--- src/rtl/mem_writer_arbiter.sv ---
// mem_writer_arbiter: shares one mem_writer between NUM_CLIENTS requesters, round-robin.
// A grant is held for a whole request -> data -> response transaction; data paths are combinational.
//
// state | meaning
// IDLE  | no grant; arbitrate among cl_req_vld, starting at rr_ptr
// REQ   | forward the granted client's request to mem_writer
// DATA  | forward the granted client's data beats until last
// RESP  | return the mem_writer response to the granted client
module mem_writer_arbiter #(
  parameter int NUM_CLIENTS = 2,
  parameter int ID_W        = 1
) (
  input  logic                      clk,
  input  logic                      rst,
  input  logic [NUM_CLIENTS*32-1:0] cl_req_data,
  input  logic [NUM_CLIENTS-1:0]    cl_req_vld,
  output logic [NUM_CLIENTS-1:0]    cl_req_rdy,
  input  logic [NUM_CLIENTS*49-1:0] cl_data_data,
  input  logic [NUM_CLIENTS-1:0]    cl_data_vld,
  output logic [NUM_CLIENTS-1:0]    cl_data_rdy,
  output logic [NUM_CLIENTS-1:0]    cl_resp_data,
  output logic [NUM_CLIENTS-1:0]    cl_resp_vld,
  input  logic [NUM_CLIENTS-1:0]    cl_resp_rdy,
  output logic [31:0]               mw_req_data,
  output logic                      mw_req_vld,
  input  logic                      mw_req_rdy,
  output logic [48:0]               mw_data_data,
  output logic                      mw_data_vld,
  input  logic                      mw_data_rdy,
  input  logic                      mw_resp_data,
  input  logic                      mw_resp_vld,
  output logic                      mw_resp_rdy,
  output logic                      busy,
  output logic [ID_W-1:0]           grant_id
);

  typedef enum logic [1:0] {IDLE, REQ, DATA, RESP} state_t;

  state_t          state, state_nxt;
  logic [ID_W-1:0] rr_ptr, rr_nxt;
  logic [ID_W-1:0] cand, pick;
  logic            any_req;

  // First requester at or above rr_ptr, wrapping at NUM_CLIENTS.
  always_comb begin
    any_req = 1'b0;
    pick    = '0;
    cand    = '0;
    for (int k = 0; k < NUM_CLIENTS; k++) begin
      cand = ID_W'((int'(rr_ptr) + k) % NUM_CLIENTS);
      if (!any_req && cl_req_vld[cand]) begin
        any_req = 1'b1;
        pick    = cand;
      end
    end
    rr_nxt = (pick == ID_W'(NUM_CLIENTS - 1)) ? '0 : pick + 1'b1;
  end

  always_ff @(posedge clk or posedge rst) begin
    if (rst) begin
      state    <= IDLE;
      grant_id <= '0;
      rr_ptr   <= '0;
    end else begin
      state <= state_nxt;
      if (state == IDLE && any_req) begin
        grant_id <= pick;
        rr_ptr   <= rr_nxt;
      end
    end
  end

  always_comb begin
    state_nxt    = state;
    cl_req_rdy   = '0;
    cl_data_rdy  = '0;
    cl_resp_vld  = '0;
    cl_resp_data = '0;
    mw_req_data  = cl_req_data[32*grant_id +: 32];
    mw_req_vld   = 1'b0;
    mw_data_data = cl_data_data[49*grant_id +: 49];
    mw_data_vld  = 1'b0;
    mw_resp_rdy  = 1'b0;
    case (state)
      IDLE: begin
        if (any_req) state_nxt = REQ;
      end
      REQ: begin
        mw_req_vld           = cl_req_vld[grant_id];
        cl_req_rdy[grant_id] = mw_req_rdy;
        // zero-length requests skip straight to the response
        if (mw_req_vld && mw_req_rdy)
          state_nxt = (mw_req_data[15:0] == 16'd0) ? RESP : DATA;
      end
      DATA: begin
        mw_data_vld           = cl_data_vld[grant_id];
        cl_data_rdy[grant_id] = mw_data_rdy;
        if (mw_data_vld && mw_data_rdy && mw_data_data[0]) state_nxt = RESP;
      end
      RESP: begin
        cl_resp_vld[grant_id]  = mw_resp_vld;
        cl_resp_data[grant_id] = mw_resp_data;
        mw_resp_rdy            = cl_resp_rdy[grant_id];
        if (mw_resp_vld && mw_resp_rdy) state_nxt = IDLE;
      end
      default: state_nxt = IDLE;
    endcase
  end

  assign busy = (state != IDLE);

endmodule

--- config.mk ---
export PLATFORM = asap7
export DESIGN_NAME = mem_writer_arbiter
export DESIGN_NICKNAME = d
export VERILOG_FILES = /design/src/rtl/mem_writer_arbiter.sv
export SDC_FILE = /design/constraint.sdc
export NUM_CORES = 1
export LEC_CHECK = 0
export ABC_AREA = 1
export BUFFER_PORTS_ARGS = -buffer_cell BUFx2_ASAP7_75t_R
export CAP_MARGIN = 20
export CORE_ASPECT_RATIO = 1.75
export CORE_MARGIN = 2
export CORE_UTILIZATION = 34
export CORNER = BC
export DETAILED_ROUTE_END_ITERATION = 10
export HOLD_SLACK_MARGIN = 12.0
export PLACE_DENSITY = 0.87
export SLEW_MARGIN = 0
export SYNTH_ARGS = -nofsm -noshare
export SYNTH_HDL_FRONTEND = slang
export SYNTH_SLANG_ARGS = --single-unit
--- constraint.sdc ---
# times in ps, capacitances in fF
create_clock -name clk -period 250 [get_ports clk]
set_input_delay 75 -clock clk [delete_from_list [all_inputs] [get_ports clk]]
set_output_delay 75 -clock clk [all_outputs]
set_load 2 [all_outputs]
; After elaboration in Yosys (flattened, before gate mapping)
; Cells that the tools add are included.
[totals]
regBits = 4
wordCells = 65
out_inout_bits = 94
inputBits = 174
[op_classes]
bitwise_logic = 4
muxes = 30
n_addsub = 2
n_reduce_logical = 12
n_eq_ne = 7
n_mul = 1
order_cmp = 4
shifts = 2
[op_table]
columns = operator, n
row1 = 98-bit by 8-bit indexed part select with 49-bit output, 1
row2 = 64-bit by 7-bit indexed part select with 32-bit output, 1
row3 = 1-bit 2-to-1 mux, 20
row4 = 16-bit logical NOT, 1
row5 = 2-bit 2-to-1 mux, 8
row6 = 2-bit bitwise AND, 4
row7 = "2-bit inequality test, second input constant", 4
row8 = 2-bit one-hot mux with 4 select lines, 1
row9 = 1-bit logical AND, 7
row10 = "6-bit by 1-bit multiplier with 7-bit output, first input constant", 1
row11 = "1-bit by 2-bit < comparator with 1-bit output, second input constant", 3
row12 = "2-bit == test, second input constant", 2
row13 = 4-bit AND reduction, 1
row14 = "1-bit adder, second input constant", 2
row15 = "2-bit by 1-bit == test with 1-bit output, second input constant", 1
row16 = 2-bit logical NOT, 1
row17 = 2-bit nonzero test, 1
row18 = 1-bit demux with 1-bit select, 1
row19 = "1-bit >= comparator, second input constant", 1
row20 = 1-bit logical NOT, 1

; Depth between registers and ports, before layout
; Gate-level depths: netlist (run 1).
[logic_depth]
word_depth = 8
depth_mapped = 9

; Worst setup path before layout (run 1)
; No wires, ideal clock.
[synth_timing]
path_type = register -> output
startpoint = register grant_id
endpoint = output port mw_req_data[26]
arrival_time_ps = 150.3
required_ps = 175.0
stages_incl_launch_ff = 7
path_buffers = 4
path_slack_ps = 24.7
path_cell_list = DFFASRHQNx1 -> BUFx6f -> BUFx12f -> BUFx3 -> BUFx2 -> AND2x2 -> AO21x1
[synth_via]
elab_chain_len = 1
[synth_lines]
columns = element, line_no
row1 = "start, declared", 34  ; output logic [ID_W-1:0] grant_id
row2 = "start signal, assigned", 67  ; grant_id <= pick;
row3 = 64-bit by 7-bit indexed part select with 32-bit output, 79  ; mw_req_data = cl_req_data[32*grant_id +: 32];
row4 = "end, declared", 24  ; output logic [31:0] mw_req_data,
; Every way passes these cells.

; Worst setup path in the final report (run 1)
[layout_timing]
startpoint = register grant_id
endpoint = output port mw_req_data[0]
; Same word-level chain as after synthesis.

==> results of run 1 <==
registers in the layout, indices dropped and copies added (netlist names):
register and cells:
state 2, rr_ptr 1, grant_id 1
metal layers:
metal  part of all wire (%)  up-vias  track usage (%)  routed length, um
M7                        0        -                0                  0
M6                        0        4                0                  0
M5                       16        4             9.10                235
M4                       16      156             6.70                232
M3                       41      345             18.8                588
M2                       27     1645             15.6                388
M1                        -     1418                -                  -
report_power, final:
group          switching, uW  total [uW]  internal (uW)
Combinational            610        1250            638
Clock                   10.2        38.6           28.4
Sequential              14.8        58.0           43.2
cell type report:
class / count / area [um2] / area share, %
clock buffers: 3 / 0.306 / 0.634
inverters: 38 / 1.74 / 3.59
multi-input cells: 217 / 20.3 / 41.9
flip-flops and latches: 4 / 1.52 / 3.14
well taps: 82 / 2.39 / 4.95
tie cells: 4 / 0.175 / 0.362
repair buffers: 283 / 21.9 / 45.4
how the worst min path moves through the flow:
stage | to | slack [ps] | cells past startpoint
after global routing | grant_id | 45 | 2
after detailed placement | rr_ptr | 50 | 2
after CTS | state[1] | 45 | 2
final | grant_id | 45 | 2
after global placement | rr_ptr | 49 | 2
after floorplan | rr_ptr | 47 | 2
logic make-up (layout without fill, tap and decap cells):
group,Yosys count,count (layout),share of synthesized area [%]
simple gates,128,128,46.4
buf+inv,58,324,14.6
other cells,1,4,0.173
compound gates,89,89,32.8
flops,4,4,6.00
through the flow:
stage / hold WS (ps) / utilization (%) / instance area [um2]
final: 44.6 / 67.9 / 48.3
after global routing: 45.0 / 67.9 / 48.3
after CTS: 44.7 / 66.7 / 47.5
after detailed placement: 50.4 / 64.9 / 46.1
after global placement: 48.5 / 64.9 / 46.1
after floorplan: 46.6 / - / 25.4
Yosys cell counts (all sizes together):
cell / count / area share [%]
AND3: 9 / 3.1
OA21: 5 / 2.0
OA211: 1 / 0.46
BUF: 20 / 7.8
NOR3: 2 / 1.3
NAND3: 2 / 1.3
INV: 38 / 6.8
NOR2: 9 / 3.1
AOI21: 3 / 1.4
NAND2: 34 / 12
OR2: 1 / 0.35
DFFASRHQN: 4 / 6.0
OAI21: 10 / 4.6
TIEHI: 1 / 0.17
AND2: 71 / 25
AO21: 70 / 24
repair_timing:
action | in CTS | in global routing
setup buffers | 6 | 3
pin swaps | 1 | 4
endpoints found under the setup margin | 81 | 76
gates cloned | 0 | 1
gates resized for setup | 8 | 12
critical path, stage by stage (launching register included):
cell and delay [ps]:
DFFASRHQNx1 45, BUFx6f 21, BUFx12f 20, OR2x2 20, NAND2x1 11, INVx1 7
BUFx2 16
==> qor.txt, run 1 <==
hpwl dp -> 1310 um
Critical Path RT -> 175 ps
Fillers -> 407
YS warnings -> 1
Max Slew Vio Count -> 0
final WL -> 1440 um
kind of critical path -> flop to output port
max frequency -> 3950 MHz
total die area -> 162 um2
Hold Crit Class -> primary input to asynchronous set/reset pin
clock skew -> 0.641 ps
vias in the first global route -> 3610
GR Overflow Total -> 0
status -> finished, violations left
Syn Std Cell Area -> 25.3 um2
Die W -> 10.5 um
clock latency on the worst-skew pair -> 33 ps
Tot Pwr -> 1340 uW
worst slack, placed -> 18.7 ps
Peak supply drop -> 6.40 mV
Buffers on Ports -> 267
leakage power -> 0.0308 uW
CTS buffer count -> 3
Starting Density -> 35.5%
drt via density -> 5.66
diode count -> 0
area delta synth->final -> 91.2%
Mapped Avg Cell Area -> 0.0902 um2
# placed instances -> 618
site row count -> 41
RR Startpoint -> grant_id
total track usage -> 10.1%
crit share post-route -> 101%
Gate Count Post-Synth -> 280
PwrDens -> 27800 nW/um2
Yosys cell types -> 24
routability cong. -> 0.586
remaining antenna violation count after routing -> 0
Reg2Reg Setup Slack -> 51 ps
first-pass GRT wire length -> 2050 um
final worst slack -> -3.03 ps
Die Height -> 15.4 um
post-route minimum period -> 253 ps
worst-case clock buffer depth -> 2
largest net degree at the start of global routing -> 45
Max-Cap Viols -> 0
Hold Buf Count CTS -> 0
worst reg2reg path endpoint -> state[0]
CTS Sinks -> 4
area of the core -> 71.1 um2
DR DRC count -> 0
crit path max fanout -> 26
drt initial violations -> 49
clock transition at the registers of the reported paths -> 8 ps
WP data arrival -> 178 ps
most frequent cells in the layout -> BUFx2, AND2x2, AO21x1, INVx1, NAND2x1
final setup fails -> 17
via count -> 3572
Setup TNS -> -27.2 ps
first-pass iteration count of the detailed router -> 4
Top Ports -> 268
CTS tree -> done
relative slew slack -> 86.4%
WL per Instance -> 2.29 um
commonest non-fill, non-tap cell in the layout -> BUFx2
critical path endpoint -> mw_req_data[0]
failing checks -> negative setup slack
synthesis-stage register bit count -> 4
Critical Path Source -> grant_id
sequential area share after synthesis -> 6.00%
Total Nets Final -> 725
R2R depth -> 11
share of cells above drive strength 1 -> 67.9%
CP endpoint kind -> output port
Final Hold Viols -> 0
CP Launch Type -> flop
number of cells in the finished layout apart from fillers -> 631
RSZ-0062 raised after global routing -> yes
Root Buffer -> BUFx4
slew of the pin with the lowest slew margin -> 43.6 ps
H-Tree Depth -> 1
No activity file was read; power rests on OpenSTA's default activity.
==> run 2, diff against run 1 <==
Settings changed: ABC_AREA 1 to 0, CORE_UTILIZATION 34 to 32.
==> qor.txt, run 2 <==
DR DRC count -> 0 (unchanged)
post-route minimum period -> 250 ps (was 253 ps)
Mapped Avg Cell Area -> 0.0933 um2 (was 0.0902 um2)
worst-path cell chain -> BUFx6f, BUFx16f, AND2x4, AO21x1, BUFx3 (was BUFx6f, BUFx12f, OR2x2, NAND2x1, INVx1, BUFx2)
Peak supply drop -> 10.0 mV (was 6.40 mV)
Gate Count Post-Synth -> 241 (was 280)
CTS Sinks -> 4 (unchanged)
CP endpoint kind -> output port (unchanged)
crit share post-route -> 100% (was 101%)
Max Slew Vio Count -> 0 (unchanged)
Die Height -> 15.1 um (was 15.4 um)
Post-synth top cells -> AND2x2, AO21x1, BUFx2 (was AND2x2, AO21x1, INVx1)
most frequent cells in the layout -> BUFx2, AO21x1, AND2x2, AND2x4, BUFx3 (was BUFx2, AND2x2, AO21x1, INVx1, NAND2x1)
leakage power -> 0.0315 uW (was 0.0308 uW)
Max-Cap Viols -> 0 (unchanged)
Buffers on Ports -> 267 (unchanged)
remaining antenna violation count after routing -> 0 (unchanged)
CP Launch Type -> flop (unchanged)
max frequency -> 4000 MHz (was 3950 MHz)
area of placed instances -> 43.3 um2 (was 46.1 um2)
routability cong. -> 0.625 (was 0.586)
CTS tree -> done (unchanged)
WHS -> 42.3 ps (was 44.6 ps)
max incr delay on CP -> 41 ps (was 45 ps)
crit path max fanout -> 29 (was 26)
Hold Path Stages -> 1
worst reg2reg path endpoint -> state[0] (unchanged)
drt via density -> 6.20 (was 5.66)
clock skew -> 0.505 ps (was 0.641 ps)
drt initial violations -> 82 (was 49)
via count -> 3635 (was 3572)
RR Startpoint -> grant_id (unchanged)
Psw -> 627 uW (was 635 uW)
sw frac -> 44.2% (was 47.2%)
Total Nets Final -> 682 (was 725)
WP data arrival -> 175 ps (was 178 ps)
max reg flops -> 2 (unchanged)
Largest regs -> state (2), grant_id (1), rr_ptr (1) (unchanged)
area delta synth->final -> 108% (was 91.2%)
area of the core -> 67.7 um2 (was 71.1 um2)
status -> finished, violations left (unchanged)
site row count -> 40 (was 41)
Critical Path RT -> 175 ps (about the same)
R2R depth -> 7 (was 11)
worst-case clock buffer depth -> 2 (unchanged)
total track usage -> 10.3% (was 10.1%)
Top Ports -> 268 (unchanged)
most numerous cell in the Yosys netlist -> AND2x2 (unchanged)
ys flop type -> DFFASRHQNx1 (unchanged)
share of power burned in registers -> 4.8% (was 4.3%)
final worst slack -> -0.0491 ps (was -3.03 ps)
share of cells above drive strength 1 -> 74.7% (was 67.9%)
final WL -> 1490 um (was 1440 um)
slew of the pin with the lowest slew margin -> 69.3 ps (was 43.6 ps)
Starting Density -> 33.3% (was 35.5%)
critical path endpoint -> mw_data_data[24] (was mw_req_data[0])
GR Overflow Total -> 0 (unchanged)
kind of critical path -> flop to output port (unchanged)
final setup fails -> 1 (was 17)
sequential area share after synthesis -> 6.74% (was 6.00%)
CTS buffer count -> 3 (unchanged)
Die W -> 10.3 um (was 10.5 um)
vias in the first global route -> 3358 (was 3610)
slowest cell on the critical path -> DFFASRHQNx1 (unchanged)
PwrDens -> 30300 nW/um2 (was 27800 nW/um2)
Hold Crit Start -> rr_ptr
leading area contributor after synthesis -> AND2x2 (unchanged)
Design Area, Final -> 46.8 um2 (was 48.3 um2)
Yosys cell types -> 25 (was 24)
commonest non-fill, non-tap cell in the layout -> BUFx2 (unchanged)
Internal -> 793 uW (was 709 uW)
Critical Path Source -> grant_id (unchanged)
failing checks -> negative setup slack (unchanged)
Syn Std Cell Area -> 22.5 um2 (was 25.3 um2)
Root Buffer -> BUFx4 (unchanged)
Biggest register -> state (unchanged)
clock transition at the registers of the reported paths -> 8 ps (about the same)
Yosys top cell area share -> 32.7% (was 24.2%)
Hold Crit Class -> flop to flop (was primary input to asynchronous set/reset pin)
hpwl dp -> 1270 um (was 1310 um)
first-pass GRT wire length -> 2010 um (was 2050 um)
clock latency on the worst-skew pair -> 33 ps (about the same)
YS warnings -> 1 (unchanged)
largest net degree at the start of global routing -> 58 (was 45)
WL per Instance -> 2.54 um (was 2.29 um)
diode count -> 0 (unchanged)
Clk pwr share -> 2.7% (was 2.9%)
fraction of registers with async set/reset -> 100% (unchanged)
Synth area leaders -> AND2x2, AO21x1, DFFASRHQNx1 (was AND2x2, AO21x1, NAND2x1)
H-Tree Depth -> 1 (unchanged)
Final Hold Viols -> 0 (unchanged)
Combinational Power Share -> 92.6% (was 92.8%)
Reg2Reg Setup Slack -> 48 ps (was 51 ps)
relative slew slack -> 78.4% (was 86.4%)
RSZ-0062 raised after global routing -> yes (unchanged)
total die area -> 156 um2 (was 162 um2)
synthesis-stage register bit count -> 4 (unchanged)
first-pass iteration count of the detailed router -> 4 (unchanged)
run 2: changes by cell type after synthesis, sizes merged, moves of 3 or more:
cell   previous run  this run
AO21             70        84
NAND2            34         2
OR5               0         4
NOR2              9         2
OAI21            10         0
AND2             71        85
OR4               0         3
OR3               0         4
AND4              0         4
INV              38         5
run 2: final cells by class:
cell class | instances | area, um2
timing repair buffer | 281 | 21.9
multi-input combinational | 209 | 20.3
inverter | 5 | 0.262
clock buffer | 3 | 0.306
fill | 350 | 20.8
tap | 80 | 2.33
sequential | 4 | 1.52
tie | 4 | 0.175
run 2: power by group through the flow:
stage	clock (uW)	sequential (uW)	combinational [uW]
finish	38.2	67.6	1310
CTS	38.6	71.3	1190
floorplan	0	53.6	802
detailed placement	0	74.9	1140
global route	39.8	68.9	1360
global placement	0	74.0	1140
run 2: kinds of logic after synthesis:
group	share of synthesized area, %
flip-flops	6.74
buffers and inverters	8.55
AO/OA/AOI/OAI	38.6
other	0.194
AND/OR/NAND/NOR	45.9
run 2: worst max-delay path: cells and delay by family (launching register included):
family | cells | cell delay [ps]
AND/OR/NAND/NOR | 1 | 20
flip-flops | 1 | 41
AO/OA/AOI/OAI | 1 | 17
buffers and inverters | 3 | 54
run 2: worst min-delay path by stage:
| stage | slack, ps | end |
|---|---|---|
| CTS | 42 | rr_ptr |
| global route | 43 | rr_ptr |
| floorplan | 38 | rr_ptr |
| finish | 42 | rr_ptr |
| global placement | 39 | rr_ptr |
| detailed placement | 41 | rr_ptr |
run 2: per-stage QoR:
stage               setup WS (ps)  power (uW)  util (%)  instances  TNS (ps)
finish                    -0.0491        1420      69.2        586   -0.0491
CTS                         -1.17        1300      65.5        579     -2.95
detailed placement           21.4        1220      64.1        574         0
global route                -6.23        1470      69.2        586      -139
global placement             21.6        1210      64.1        574         0
floorplan                    27.8         856         -        244         0
run 2: layer usage:
metal / up-vias / part of all wire (%) / wire length, um / GRT usage [%]
M7: - / 0 / 0 / 0
M6: 0 / 0 / 0 / 0
M5: 0 / 13 / 188 / 7.51
M4: 134 / 19 / 285 / 10.1
M3: 398 / 40 / 596 / 17.8
M2: 1743 / 28 / 421 / 16.3
M1: 1360 / - / - / -
run 2: what timing repair did:
item | in CTS | in global routing
hold buffers | 0 | 0
resized for setup | 8 | 49
setup buffers | 1 | 4
pin swaps | 0 | 22
setup endpoints to repair | 82 | 84
gates cloned | 1 | 3
